### config.mk
export PLATFORM = ihp-sg13g2
export DESIGN_NAME = operand_serializer
export DESIGN_NICKNAME = d
export VERILOG_FILES = /design/src/rtl/operand_serializer.sv
export SDC_FILE = /design/constraint.sdc
export NUM_CORES = 1
export LEC_CHECK = 0
export CORE_UTILIZATION = 55
export DETAILED_ROUTE_END_ITERATION = 7
export DONT_BUFFER_PORTS = 1
export PLACE_DENSITY_LB_ADDON = 0.12
export SETUP_SLACK_MARGIN = 0.15
export SYNTH_ARGS = -nofsm -noshare
export SYNTH_HDL_FRONTEND = slang
export SYNTH_SLANG_ARGS = --single-unit
export TNS_END_PERCENT = 1
### constraint.sdc
create_clock -name clk -period 0.9 [get_ports clk]
set_input_delay 0 -clock clk [delete_from_list [all_inputs] [get_ports clk]]
set_output_delay 0 -clock clk [all_outputs]
set_load 0.03 [all_outputs]
### src/rtl/operand_serializer.sv
// operand_serializer
//   Accepts a pair of two's-complement operands and streams them LSB first,
//   one bit of each per cycle, to a downstream bit-serial adder.
//   Sequence per operand pair: IDLE -> CLEAR (one-cycle carry clear) ->
//   SHIFT (WIDTH+EXTEND bits, freezable by pause) -> DONE (one-cycle pulse).
//
// Ports
//   clk       rising-edge clock
//   reset     synchronous, active-high reset
//   in_valid  operand pair offered (sampled only in IDLE)
//   in_ready  high in IDLE only
//   op_a/op_b operands, WIDTH bits, two's complement
//   pause     freezes serialization while high (SHIFT only)
//   a/b       current serial bits of A and B, LSB first
//   enable    advance strobe for the downstream adder
//   clear     one-cycle pulse resetting the downstream carry
//   last      marks the final serial bit
//   done      one-cycle pulse after the final bit
module operand_serializer #(
  parameter int WIDTH  = 8,
  parameter int EXTEND = 1
) (
  input  logic             clk,
  input  logic             reset,
  input  logic             in_valid,
  output logic             in_ready,
  input  logic [WIDTH-1:0] op_a,
  input  logic [WIDTH-1:0] op_b,
  input  logic             pause,
  output logic             a,
  output logic             b,
  output logic             enable,
  output logic             clear,
  output logic             last,
  output logic             done
);

  localparam int              N        = WIDTH + EXTEND;
  localparam int              CW       = $clog2(WIDTH + 2);
  localparam logic [CW-1:0]   LAST_CNT = CW'(N - 1);

  typedef enum logic [1:0] {IDLE, CLEAR, SHIFT, DONE} state_t;

  state_t           state, state_nxt;
  logic [WIDTH-1:0] sr_a, sr_b, sr_a_nxt, sr_b_nxt;
  logic [CW-1:0]    cnt, cnt_nxt;
  logic             fill_a, fill_b;

  // Right shifts re-insert the MSB, so the top bit always holds the
  // operand's original sign for the optional extension bit.
  assign fill_a = (EXTEND != 0) ? sr_a[WIDTH-1] : 1'b0;
  assign fill_b = (EXTEND != 0) ? sr_b[WIDTH-1] : 1'b0;

  always_ff @(posedge clk) begin
    if (reset) begin
      state <= IDLE;
      cnt   <= '0;
      sr_a  <= '0;
      sr_b  <= '0;
    end else begin
      state <= state_nxt;
      cnt   <= cnt_nxt;
      sr_a  <= sr_a_nxt;
      sr_b  <= sr_b_nxt;
    end
  end

  always_comb begin
    state_nxt = state;
    cnt_nxt   = cnt;
    sr_a_nxt  = sr_a;
    sr_b_nxt  = sr_b;
    in_ready  = 1'b0;
    a         = 1'b0;
    b         = 1'b0;
    enable    = 1'b0;
    clear     = 1'b0;
    last      = 1'b0;
    done      = 1'b0;
    case (state)
      IDLE: begin
        in_ready = 1'b1;
        if (in_valid) begin
          sr_a_nxt  = op_a;
          sr_b_nxt  = op_b;
          cnt_nxt   = '0;
          state_nxt = CLEAR;
        end
      end
      CLEAR: begin
        clear     = 1'b1;
        state_nxt = SHIFT;
      end
      SHIFT: begin
        a = sr_a[0];
        b = sr_b[0];
        if (!pause) begin
          enable   = 1'b1;
          sr_a_nxt = {fill_a, sr_a[WIDTH-1:1]};
          sr_b_nxt = {fill_b, sr_b[WIDTH-1:1]};
          if (cnt == LAST_CNT) begin
            last      = 1'b1;
            cnt_nxt   = '0;
            state_nxt = DONE;
          end else begin
            cnt_nxt = cnt + 1'b1;
          end
        end
      end
      DONE: begin
        done      = 1'b1;
        state_nxt = IDLE;
      end
      default: state_nxt = IDLE;
    endcase
  end

endmodule
* Yosys cells after proc, flatten, opt, wreduce, memory -nomap -nowiden
Cells that the tools add are included.
** Cells by class
- Add/subtract/negate cells :: 1
- Multiply operators :: 0
- Div/mod/pow operators :: 0
- Order comparisons :: 0
- Eq/ne operators :: 7
- Shift operators :: 0
- Multiplexer cells :: 24
- Bitwise logic cells :: 1
- Reduce and logical (&&, ||, !) cells :: 5
** Operators by type and width (count)
- $pmux W8 S2 :: 2
- $mux W8 :: 2
- $mux W7 :: 2
- $mux W4 :: 3
- $mux W1 :: 10
- $reduce_and A3 Y1 :: 3
- $pmux W2 S4 :: 1
- $pmux W4 S2 :: 1
- $mux W2 :: 3
- $ne A2 B2 Y1 const B :: 3
- $add A4 B1 Y4 const B :: 1
- $eq A2 B2 Y1 const B :: 2
- $eq A4 B4 Y1 const B :: 1
- $eq A2 B1 Y1 const B :: 1
- $logic_not A2 Y1 :: 1
- $reduce_bool A2 Y1 :: 1
- $not A1 Y1 :: 1
** Storage, ports and cells
- Flip-flop bits (word level) :: 22
- Bits in latches :: 0
- RAM bits :: 0
- Memory bits (read-only) :: 0
- Word-level logic and storage cells :: 44
- Memories :: 0

* Longest topological paths before layout
Gate-level depths: netlist of run 1.
- Word-level depth :: 4
- Depth in mapped cells :: 6
- Depth with buffers taken out :: 4

* Least setup slack after synthesis of run 1
OpenSTA, ideal clock, no wires.
- Kind :: register -> register
- Start point :: reg state[1]
- End point :: reg cnt[2]
- Arrival time :: 0.860 ns
- Required time :: 0.774 ns
- Setup slack :: -0.087 ns
- Cell stages (with the launch flop) :: 5
- Clock period less this slack :: 0.987 ns
- Path through :: dfrbpq_1 > nand2b_1 > nor2_1 > nand4_1 > a21oi_1
** Between the ends
- Cells in the longest elaborated chain, start to end :: 3
- Elaborated cells on any way between the ends :: 7
** Ends and longest elaborated chain
- start: declaration :: line 44 : state_t state, state_nxt;
- start signal: assignment :: line 61 : state <= state_nxt;
- $eq A2 B2 Y1 / $logic_not A2 Y1 (equally long branches) :: line 80 : case (state)
- $ne A2 B2 Y1 (no line) / $reduce_bool A2 Y1 (equally long branches)
- $reduce_and A3 Y1 (no line)
- end signal: assignment :: line 62 : cnt <= cnt_nxt;
- end: declaration :: line 46 : logic [CW-1:0] cnt, cnt_nxt;
Several ways; a longest one is shown, not always the timed one.
A chain may end at the register's enable or synchronous reset.

* Worst setup path after layout of run 1
- Start point :: reg state[0]
- End point :: reg cnt[3]
Same word-level chain as after synthesis.

==> results.txt, run 1 <==
The flow ran to the end, but the final reports show violations. The checks that failed: hold timing, setup timing. The tools report the kind of end point of the critical path as a flip-flop. The type of the setup path with the least slack is reg2reg. The number of unique standard cell types used by synthesis is 24, and the total clock sinks is 22.

By area the synthesized netlist is led by dfrbpq_1, mux2_1, nor2_1. The count of maximum capacitance violations is 0. The biggest area contributor in the post-synthesis netlist is dfrbpq_1.

Die extent in y: 97.8 um. The final hold violation count is 22. The smallest setup slack after layout is -0.0494 ns, and the number of cells traversed by the worst hold path is 1. For this run, the detailed router's first-pass iteration total came to 4. The area of the mapped netlist was 0.00217 mm^2. The power density over the cells is 831 mW/mm^2. The root cell of the clock tree is buf_2. TritonCTS built the clock tree. The max-slew violation count was 0. Summed over all layers, the global routing overflow is 0. After synthesis the netlist holds a flip-flop and latch count of 22.

From left edge to right edge, the die measures 97.8 um. After detailed routing, the number of remaining DRC violations is 0. The post-route fraction of the period consumed by the critical path was 105%. The first-pass GRT wire length was 6.18 mm. The run gives 9 as the final setup violation count. Clock-pin slew was measured on the worst setup and hold paths at 0.07 ns. Post-layout minimum cycle time: 0.949 ns.

The final route contains 984 vias. The tools report the yosys synthesis warning count as 1. The worst hold path begins at reset. During tapcell insertion the tool placed 0 well taps. The endpoint of the worst register-to-register path was cnt[3]. The largest individual stage delay along the critical path comes from the cell dfrbpq_2.

The post-synthesis to final-layout area growth is 29.5%, and the placeable core region is 0.00377 mm^2. The later-pin clock latency in the skew report is 0.20 ns. The run gives -0.151 ns as the final hold slack. For this run, the slowest stage of the critical path takes 0.22 ns.

Adding up every negative setup slack in the final design gives -0.116 ns. The via count normalized by instance count is 5.66. Routability congestion estimate: 0.479. For the via count of the first global-routing pass, the log shows 952.

Setup repair after global routing could not meet its margin everywhere. In this run the mean area of a mapped cell was 16.4 um^2. For this design the top-level I/O count stands at 27. The net total in the final layout was 193.

The share of the synthesized area in the top cell type was 49.7%; the post-detailed-route wirelength per cell was 23.5 um. The pin slew with the least headroom to its limit came out at 0.147 ns. The clock skew after layout was 0.00516 ns; the required time of the worst setup path was 0.98 ns. The tools report the initial antenna violation count as 0.

Summed over all cells, the static leakage comes to 0.0814 uW. Summed over all nets, the half-perimeter wirelength after detailed placement is 2.88 mm. The destination of the worst hold path was sr_b[4]. The number of port buffers works out to 0.

TritonCTS created 5 clock buffers. The max-fanout violation count was 0. The startpoint identified for the worst register-to-register timing path is state[0]. STA classifies the critical path startpoint as a flip-flop. Across the VDD grid, the largest voltage drop is 5.07 mV. The run gives 16 as the total number of placement rows. The signal on the critical path passes through buf_8 > inv_4 > nand3_1 > buf_1 > or4_1 > a21oi_1. The final layout contains routed wiring with a total length of 4.09 mm.

Wire segments on Metal3 add up to 1.53 mm in the final route. For the floorplan die area, the log shows 0.00956 mm^2. The longest clock path from root to sink contains 2 buffers. The run gives -0.05 ns as the register-to-register path setup slack.

The worst pin sits at a relative slew slack of 94.1%. The share of the yosys chip area belonging to registers is 49.7%, and the violation count after the first detailed-routing iteration is 69. The maximum net fanout on the critical path is 3.

Summed over all nets, wire length on Metal4 after detailed routing comes to 76 um. The logs give 1.05 GHz for the fmax and 2 for the CTS H-tree depth. The post-detailed-route count of antenna-violating nets was 0.

Entering global routing, the biggest net connects 23 pins. Synthesis handed over a netlist of 132 instances. For this configuration, the core starts out at a cell density of 57.4%. The layout has 162 filler cells. The arrival time of the worst setup path came out at 1.03 ns. The share of layout cells above drive strength 1 is 27.6%. The worst hold path belongs to the class in2reg. The cell count of the worst reg-to-reg path is 6, and the wire length the detailed router placed on Metal2 is 2.48 mm.

The run gives 6.19% as the combined global-route utilization of all metal layers. The number of antenna diodes in the final layout is 0.
-- timing repair --
action                                  in CTS  in global routing
hold endpoints to repair                    22                 22
gates resized for setup                     22                 20
endpoints found under the setup margin      23                 28
pin swaps                                    7                  8
setup buffers                                7                  2
-- cell type report --
type                    instances  area [um^2]  share of cell area, %
flip-flops and latches         22         1080                   38.6
multi-input cells              96         1060                   37.8
repair buffers                 21          405                   14.4
tie cells                      22          160                   5.69
clock buffers                   6         52.6                   1.88
inverters                       5         34.5                   1.23
clock inverters                 2         10.9                  0.388
-- through the flow --
| step | total power (uW) | util, % | cells | setup WS [ns] | cell area (um^2) |
|---|---|---|---|---|---|
| floorplan | 1770 | - | 153 | 0.0560 | 2330 |
| CTS | 2270 | 70.7 | 172 | -0.0418 | 2670 |
| global route | 2430 | 74.3 | 174 | -0.0956 | 2810 |
| finish | 2330 | 74.3 | 174 | -0.0494 | 2810 |
| global placement | 1840 | 63.3 | 157 | 0.0299 | 2390 |
| detailed placement | 1850 | 63.3 | 157 | -0.0106 | 2390 |
-- power breakdown --
group	internal (uW)	switching (uW)	total [uW]
combinational	270	233	503
sequential	1440	38.0	1480
clock	130	215	346
total	1840	486	2330
-- worst max path at each step --
stage | start | to | cells past startpoint
after floorplan | state[0] | cnt[2] | 4
after global placement | state[0] | sr_b[2] | 6
after detailed placement | state[1] | sr_b[4] | 6
after CTS | state[0] | sr_a[2] | 6
after global routing | state[1] | cnt[3] | 5
final | state[0] | cnt[3] | 6
-- sequential cells by signal, summed over array words and instances, names as in the netlist --
| signal | flops |
|---|---|
| cnt | 4 |
| sr_a | 8 |
| sr_b | 8 |
| state | 2 |
-- synth_stat cells --
master	number
o21ai_1	2
buf_8	1
or2_1	1
a21oi_1	8
or4_1	1
nand2b_1	2
and3_1	2
nand2_1	5
mux2_1	14
a22oi_1	1
buf_1	3
a21oi_2	1
buf_4	3
and2_1	2
nor2_1	34
nor3_1	15
nor2b_1	1
nand3_1	4
tiehi	1
nand3b_1	2
buf_2	1
inv_1	5
dfrbpq_1	22
nand4_1	1
-- critical path: cells and delay by family (launching register included) --
family | cells | cell delay [ns]
flops | 1 | 0.22
buf+inv | 3 | 0.21
simple gates | 2 | 0.34
compound gates | 1 | 0.06
-- metal layers --
| metal | vias up | GRT usage (%) | part of all wire (%) |
|---|---|---|---|
| Metal5 | - | 0 | 0.049 |
| Metal4 | 2 | 0 | 1.9 |
| Metal3 | 20 | 8.28 | 37 |
| Metal2 | 441 | 17.8 | 61 |
| Metal1 | 521 | - | - |
-- cell families (layout without fill, tap and decap cells) --
group           Yosys count  after routing  synth area share (%)
simple gates             70             70                  27.1
flops                    22             22                  49.7
mux                      14             14                  11.7
buf+inv                  13             34                  5.78
compound gates           12             12                  5.36
other cells               1             22                 0.335
-- placed cells by master, fill, tap and decap left out, drive strengths merged, types with 2 or more instances in the layout --
| cell | n |
|---|---|
| nand3 | 4 |
| nor2 | 34 |
| nor3 | 15 |
| nand2 | 5 |
| a21oi | 9 |
| and3 | 2 |
| nand3b | 2 |
| inv | 7 |
| buf | 27 |
| nand2b | 2 |
| dfrbpq | 22 |
| and2 | 2 |
| mux2 | 14 |
| o21ai | 2 |
| tiehi | 22 |
No activity file was read; power rests on OpenSTA's default activity.
==> run 2: changes to the inputs <==
- ABC_CLOCK_PERIOD_IN_PS: not set -> 1000
- CORE_AREA: not set -> 18 18 81 84
- CORE_UTILIZATION: 55 -> not set
- DIE_AREA: not set -> 0 0 99 102
- clock period: 0.9 -> 1 ns (I/O delays scaled with it)
==> run 2 against run 1 <==
Cell count unchanged. Routed wire length down 11%. Clock skew up 0.0044 ns. Worst hold slack worse by 0.0015 ns. Critical path type unchanged. Worst setup slack better by 0.16 ns. Power down 15%. First-iteration DRC count down 33%. Non-clock buffer count unchanged. Critical path depth down 1. Fmax up 7.1%. Largest cell class unchanged. Critical endpoint unchanged. Count of clock-buffer cells in the layout unchanged. The flow finishes with violations (hold timing).
==> results.txt, run 2 (same netlist as run 1, synthesis figures left out) <==
The via count normalized by instance count came out at 5.33 (-5.7%). The die span in x works out to 99 um (+1.3%). The run gives 157 (unchanged) as the number of placed instances with taps included. The hold path startpoint is reset.

The root cell of the clock tree is buf_2. The register-to-register path setup slack is 0.11 ns (+0.16 ns). Destination of the worst hold path: sr_a[7]. The routability congestion estimate was 0.491 (+2.5%); the leakage power summed over all cells was 0.105 uW (+30%).

Placed wire-length estimate: 2.66 mm (-7.6%). For the number of DRC violations after detailed routing, the log shows 0 (unchanged). Number of diodes: 0 (unchanged).

The final hold slack is -0.153 ns (-0.00149 ns), and the maximum VDD drop is 7.40 mV (+46%). The net total in the final layout is 193 (unchanged), and the clock-pin slew on the worst setup and hold paths is 0.07 ns (about the same). Startpoint kind of the worst setup timing path: a flip-flop. The total wire length after detailed routing was 3.62 mm (-11%). The first-pass GRT wire length came out at 5.98 mm (-3.3%).

The logs give 0 (unchanged) for the post-detailed-route count of antenna-violating nets and 0 (unchanged) for the max-fanout violation count. For the number of iterations in the first detailed-routing pass, the log shows 4 (unchanged). The tools report the relative max-transition margin as 93.8% (-0.36 points). The total via count in the routed design came out at 928 (-5.7%). The die extent in y works out to 102 um (+4.3%). The maximum clock insertion buffer count is 2 (unchanged), and the later-pin clock latency in the skew report is 0.20 ns (about the same).

The pin slew with the least headroom to its limit works out to 0.156 ns (+0.00901 ns). The type of the setup path with the least slack is reg2reg. The run gives 0 ns (+0.116 ns) as the final total negative setup slack. For the largest net degree at the start of global routing, the log shows 23 (unchanged).

The post-route fraction of the period consumed by the critical path was 88.6% (-17 points). The endpoint identified for the worst register-to-register timing path is cnt[3]. The run gives 985 (+3.5%) as the via count of the first global-routing pass.

The CTS H-tree depth came out at 2 (unchanged). The final reports fail on hold timing. The tools report the combined global-route utilization of all metal layers as 5.48% (-0.71 points).

The tools report the startpoint of the worst register-to-register path as state[1]. The post-layout minimum cycle time came out at 0.886 ns (-0.0630 ns). The clock skew after layout is 0.00957 ns (+0.00441 ns), and the post-synthesis to final-layout area growth is 17.2%. The total grt overflow was 0 (unchanged); the violation count after the first detailed-routing iteration was 46 (-33%).

In the layout the commonest cells are nor2_1, tiehi, dfrbpq_1, nor3_1, mux2_1. Number of port buffers: 0 (unchanged). The tools report the floorplan die area as 0.0101 mm^2 (+5.7%). The largest registers in the layout are sr_a x8, sr_b x8, cnt x4. The number of cells in the finished layout apart from fillers is 174 (unchanged), and the count of maximum capacitance violations is 0 (unchanged). The tools report the max-slew violation count as 0 (unchanged). The path class of the tightest hold or removal check is in2reg. The power density over the cells was 779 mW/mm^2 (-6.2%); the placeable core region was 0.00401 mm^2 (+6.2%). The most common cell after layout, fill and taps aside was nor2_1. Setup repair after global routing could not meet its margin everywhere. Required time of the worst setup path: 1.08 ns (+0.10 ns). The run gives 1.13 GHz (+7.1%) as the fmax. The run gives 0 (-9) as the final setup violation count. The post-detailed-route wirelength per cell works out to 20.8 um (-11%). The initial antenna violation count was 0 (unchanged); the number of cells traversed by the worst hold path was 1 (unchanged).

The number of buffers created by CTS is 5 (unchanged), and the cell count of the worst reg-to-reg path is 5 (-1). The tools report the kind of end point of the critical path as a flip-flop. The maximum net fanout on the critical path was 4 (+1). The share of layout cells above drive strength 1 is 14.9% (-13 points). The tools report the final hold violation count as 22 (unchanged).

For the total number of placement rows, the log shows 17 (+1). For the arrival time of the worst setup path, the log shows 0.96 ns (-0.07 ns). The total clock sinks came out at 22 (unchanged). Starting utilization of the core area: 54.0% (-3.4 points). The run finished, with violations left.

TritonCTS built the clock tree. The number of well taps came out at 0 (unchanged). The number of primary I/O pins came out at 27 (unchanged).
[run 2: cell count changes in the layout (fill, tap and decap cells not counted), moves of 5 or more]
cell	before	now
buf_2	7	12
nor3_1	6	15
buf_8	12	3
nor2_2	8	2
nor3_2	9	0
nor2_1	26	32
[run 2: how the worst max path moves through the flow]
stage | start | end | slack, ns
2_1_floorplan | state[0] | cnt[2] | 0.16
3_3_place_gp | state[1] | cnt[3] | 0.10
3_5_place_dp | state[1] | cnt[3] | 0.09
4_1_cts | state[0] | cnt[3] | 0.12
5_1_grt | state[0] | last | 0.05
6_report | state[1] | cnt[3] | 0.11
[run 2: per-stage QoR]
| step | utilization (%) | worst slack (ns) | power (uW) | instance area (um^2) |
|---|---|---|---|---|
| global route | 63.3 | 0.0546 | 2070 | 2540 |
| CTS | 62.9 | 0.125 | 1980 | 2520 |
| global placement | 58.7 | 0.102 | 1640 | 2350 |
| floorplan | - | 0.156 | 1590 | 2330 |
| detailed placement | 58.7 | 0.0887 | 1650 | 2350 |
| finish | 63.3 | 0.114 | 1980 | 2540 |
[run 2: critical path, cell delays in order, from the launching register on]
cell and delay (ns):
dfrbpq_2 0.21, or2_1 0.09, nand3_1 0.10, buf_2 0.11
or4_1 0.19, a21oi_1 0.07
[run 2: final cells by class]
cell class | count | area [um^2]
sequential | 22 | 1080
clock buffer | 6 | 52.6
tie | 22 | 160
timing repair buffer | 21 | 243
fill | 201 | 1470
inverter | 5 | 27.2
clock inverter | 2 | 10.9
multi-input combinational | 96 | 963
[run 2: power by group]
group / total, uW / switching, uW / internal [uW]
clock: 307 / 189 / 117
combinational: 342 / 170 / 172
sequential: 1330 / 29.0 / 1300
total: 1980 / 389 / 1590
[run 2: layer usage]
metal   track usage [%]  share of wire, %  vias up  routed length, um
Metal1                -                 -      520                  -
Metal2             13.6                53      393               1920
Metal3             8.62                44       15               1610
Metal4            0.188               2.5        0                 90
Metal5                0                 0        -                  0
[run 2: repair_timing]
item                       in CTS  in global routing
setup endpoints to repair      22                 27
setup buffers                   8                  1
hold endpoints to repair       22                 22
resized for setup               9                  1
pin swaps                       0                  1
==> run 3: changes to the inputs <==
- ABC_CLOCK_PERIOD_IN_PS: 1000 -> 1030
- CORE_AREA: 18 18 81 84 -> 35 35 98 101
- DIE_AREA: 0 0 99 102 -> 0 0 133 136
- clock period: 1 -> 1.03 ns (I/O delays scaled with it)
==> run 3 against run 2 <==
The run still ends with hold timing unresolved. Die area increased by 79%. Core utilization increased by 4.4 points. First-iteration DRC count up 11%. Register-to-register slack gained 0.02 ns. Sequential power down 3%. Cell count up 2.3%. Sequential cell count unchanged. Combinational power is 1% higher. Worst hold slack worse by 0.0020 ns. Clock skew about the same. Critical endpoint is now sr_a[6]. Highest routed layer unchanged.
==> results.txt, run 3 (same netlist as run 1, synthesis figures left out) <==
The portion of total power attributed to the clock network is 15.1% (-0.4 points), and the amount of wire on Metal3 after detailed routing is 1.70 mm (+5.5%). For the routability congestion estimate, the log shows 0.474 (-3.5%). The run gives 0 (unchanged) as the max-fanout violation count. The slowest library cell on the worst path was dfrbpq_2. The run finished, with violations left. The library cell appearing most often on the critical path is buf_2. For the total wire length after detailed routing, the log shows 4.31 mm (+19%). The logs give 0.0886 uW (-16%) for the leakage power summed over all cells and 2.57 mm (+34%) for the wire length the detailed router placed on Metal2. The maximum clock insertion buffer count was 2 (unchanged); the relative max-transition margin was 93.9% (+0.14 points).

The tools report the startpoint kind of the worst setup timing path as a flip-flop. The die extent in y is 136 um (+33%). The max-slew violation count was 0 (unchanged); the post-detailed-route wirelength per cell was 24.2 um (+16%). In the final layout, the registers with the most flip-flops are sr_a x8, sr_b x8, cnt x4. The run gives 0.00380 mm^2 (-5.2%) as the placeable core region.

Post-route fraction of the period consumed by the critical path: 87.3% (-1.4 points). The number of port buffers was 0 (unchanged); the die span in x was 133 um (+34%). The final hold violation count is 22 (unchanged), and the via count of the first global-routing pass is 986 (+0.10%).

The starting utilization of the core area is 57.0% (+2.9 points), and the post-synthesis to final-layout area growth is 18.8%. The first-pass GRT wire length was 6.49 mm (+8.7%). The tools report the total number of placement rows as 16 (-1). The clock skew after layout was 0.00963 ns (+0.0000616 ns); the internal power was 1530 uW (-3.5%). In this run the critical register-to-register path is launched from state[0].

The run gives 3.30% (-2.2 points) as the combined global-route utilization of all metal layers. The critical path goes through nand2b_2 > buf_2 > buf_2 > mux2_1 > nor2_1 > nor3_1. The logs give 4 (unchanged) for the number of iterations in the first detailed-routing pass and 0 (unchanged) for the number of well taps. The final setup violation count was 0 (unchanged); the cell count of the worst reg-to-reg path was 6 (+1). Net total in the final layout: 198 (+2.6%).

For the initial antenna violation count, the log shows 0 (unchanged). The combinational share of power is 17.9% (+0.6 points), and the Metal4 routed wirelength is 51 um (-43%). Final hold slack: -0.155 ns (-0.00204 ns). The run gives 0.96 ns (about the same) as the arrival time of the worst setup path.

Setup repair after global routing could not meet its margin everywhere. The kind of end point of the critical path is a flip-flop. Type of the setup path with the least slack: reg2reg.

The switching power as a share of total power was 20.6% (+0.91 points). The switching power summed over all nets came out at 397 uW (+2.2%). The min-delay analysis places its worst path in the category in2reg. The violation count after the first detailed-routing iteration was 51 (+11%). The register-to-register path setup slack was 0.13 ns (+0.02 ns); the number of primary I/O pins was 27 (unchanged). The power density over the cells came out at 750 mW/mm^2 (-3.7%). The largest net degree at the start of global routing is 23 (unchanged).

The number of buffers created by CTS came out at 5 (unchanged). In the layout the commonest cells are nor2_1, tiehi, dfrbpq_1, mux2_1, buf_2. The run gives 1001 (+7.9%) as the total via count in the routed design. The required time of the worst setup path is 1.09 ns (about the same). For the floorplan die area, the log shows 0.0181 mm^2 (+79%). The tools report the endpoint of the worst register-to-register path as sr_a[6]. The pin slew with the least headroom to its limit is 0.152 ns (-0.00340 ns), and the portion of total power attributed to sequential cells is 67.0% (-0.2 points). Later-pin clock latency in the skew report: 0.20 ns (about the same). The library cell used most frequently in the layout, excluding fill and tap cells, is nor2_1.

The via count normalized by instance count is 5.62 (+5.4%), and the total grt overflow is 0 (unchanged). The final total negative setup slack is 0 ns (unchanged), and the post-detailed-route count of antenna-violating nets is 0 (unchanged). The maximum VDD drop was 5.79 mV (-22%); the clock-pin slew on the worst setup and hold paths was 0.07 ns (about the same).

The tools report the hold path startpoint as reset. Total clock sinks: 22 (unchanged). The number of DRC violations after detailed routing was 0 (unchanged). The placed wire-length estimate was 3.31 mm (+25%); the stage delay of the slowest cell on the critical path was 0.20 ns (about the same). The CTS H-tree depth is 2 (unchanged), and the count of maximum capacitance violations is 0 (unchanged).

Clock tree synthesis selected as its root buffer the cell buf_2. The share of layout cells above drive strength 1 works out to 17.4% (+2.5 points). The post-layout minimum cycle time came out at 0.899 ns (+0.0124 ns). The tools report the smallest setup slack after layout as 0.131 ns (+0.0176 ns). The pre-CTS setup slack was 0.0140 ns (-0.0747 ns); the fmax was 1.11 GHz (-1.4%). The number of cells traversed by the worst hold path is 1 (unchanged). The maximum net fanout on the critical path came out at 3 (-1).

The final reports fail on hold timing. The path with the worst hold slack has its endpoint at state[1]. For the number of diodes, the log shows 0 (unchanged). TritonCTS built the clock tree.
==> run 3: routing by layer <==
| metal | part of all wire (%) | up-vias | track usage, % |
|---|---|---|---|
| Metal1 | - | 529 | - |
| Metal2 | 59 | 453 | 9.03 |
| Metal3 | 39 | 19 | 4.69 |
| Metal4 | 1.2 | 0 | 0 |
| Metal5 | 0 | - | 0 |
==> run 3: per-stage QoR <==
step / instances / total power [uW] / utilization [%] / hold slack, ns / instance area [um^2]
2_1_floorplan: 153 / 1540 / - / 0.0568 / 2320
5_1_grt: 178 / 2000 / 67.7 / -0.170 / 2570
4_1_cts: 173 / 1910 / 66.0 / -0.159 / 2510
3_5_place_dp: 160 / 1590 / 61.6 / 0.0681 / 2340
6_report: 178 / 1930 / 67.7 / -0.155 / 2570
3_3_place_gp: 160 / 1580 / 61.6 / 0.0657 / 2340
==> run 3: power groups by stage <==
stage | Clock (uW) | Sequential [uW] | Combinational [uW]
6_report | 291 | 1290 | 346
5_1_grt | 331 | 1290 | 378
4_1_cts | 300 | 1290 | 321
3_5_place_dp | 0 | 1310 | 277
3_3_place_gp | 0 | 1310 | 268
2_1_floorplan | 0 | 1300 | 242
==> run 3: timing repair <==
| item | 4_1_cts | 5_1_grt |
|---|---|---|
| hold endpoints to repair | 22 | 22 |
| setup buffers | 6 | 5 |
| gates resized for setup | 16 | 6 |
| endpoints found under the setup margin | 20 | 23 |
| pin swaps | 2 | 3 |
==> run 3: how the worst max path moves through the flow <==
stage | startpoint | endpoint | cells after the start
2_1_floorplan | state[1] | cnt[2] | 4
3_3_place_gp | state[1] | sr_b[1] | 6
3_5_place_dp | state[1] | sr_a[2] | 5
4_1_cts | state[0] | last | 4
5_1_grt | state[1] | cnt[3] | 5
6_report | state[0] | sr_a[6] | 6
==> run 3: worst max-delay path: cells and delay by family, from the launching register on <==
kind	cells	cell delay, ns
and+or+nand+nor	3	0.24
DFF	1	0.20
buffers and inverters	2	0.18
muxes	1	0.14
==> run 3: final cells by class <==
class / instances / area (um^2)
fill: 190 / 1230
sequential: 22 / 1080
multi-input combinational: 96 / 991
timing repair buffer: 26 / 259
tie: 22 / 160
clock buffer: 5 / 45.4
inverter: 5 / 27.2
clock inverter: 2 / 10.9
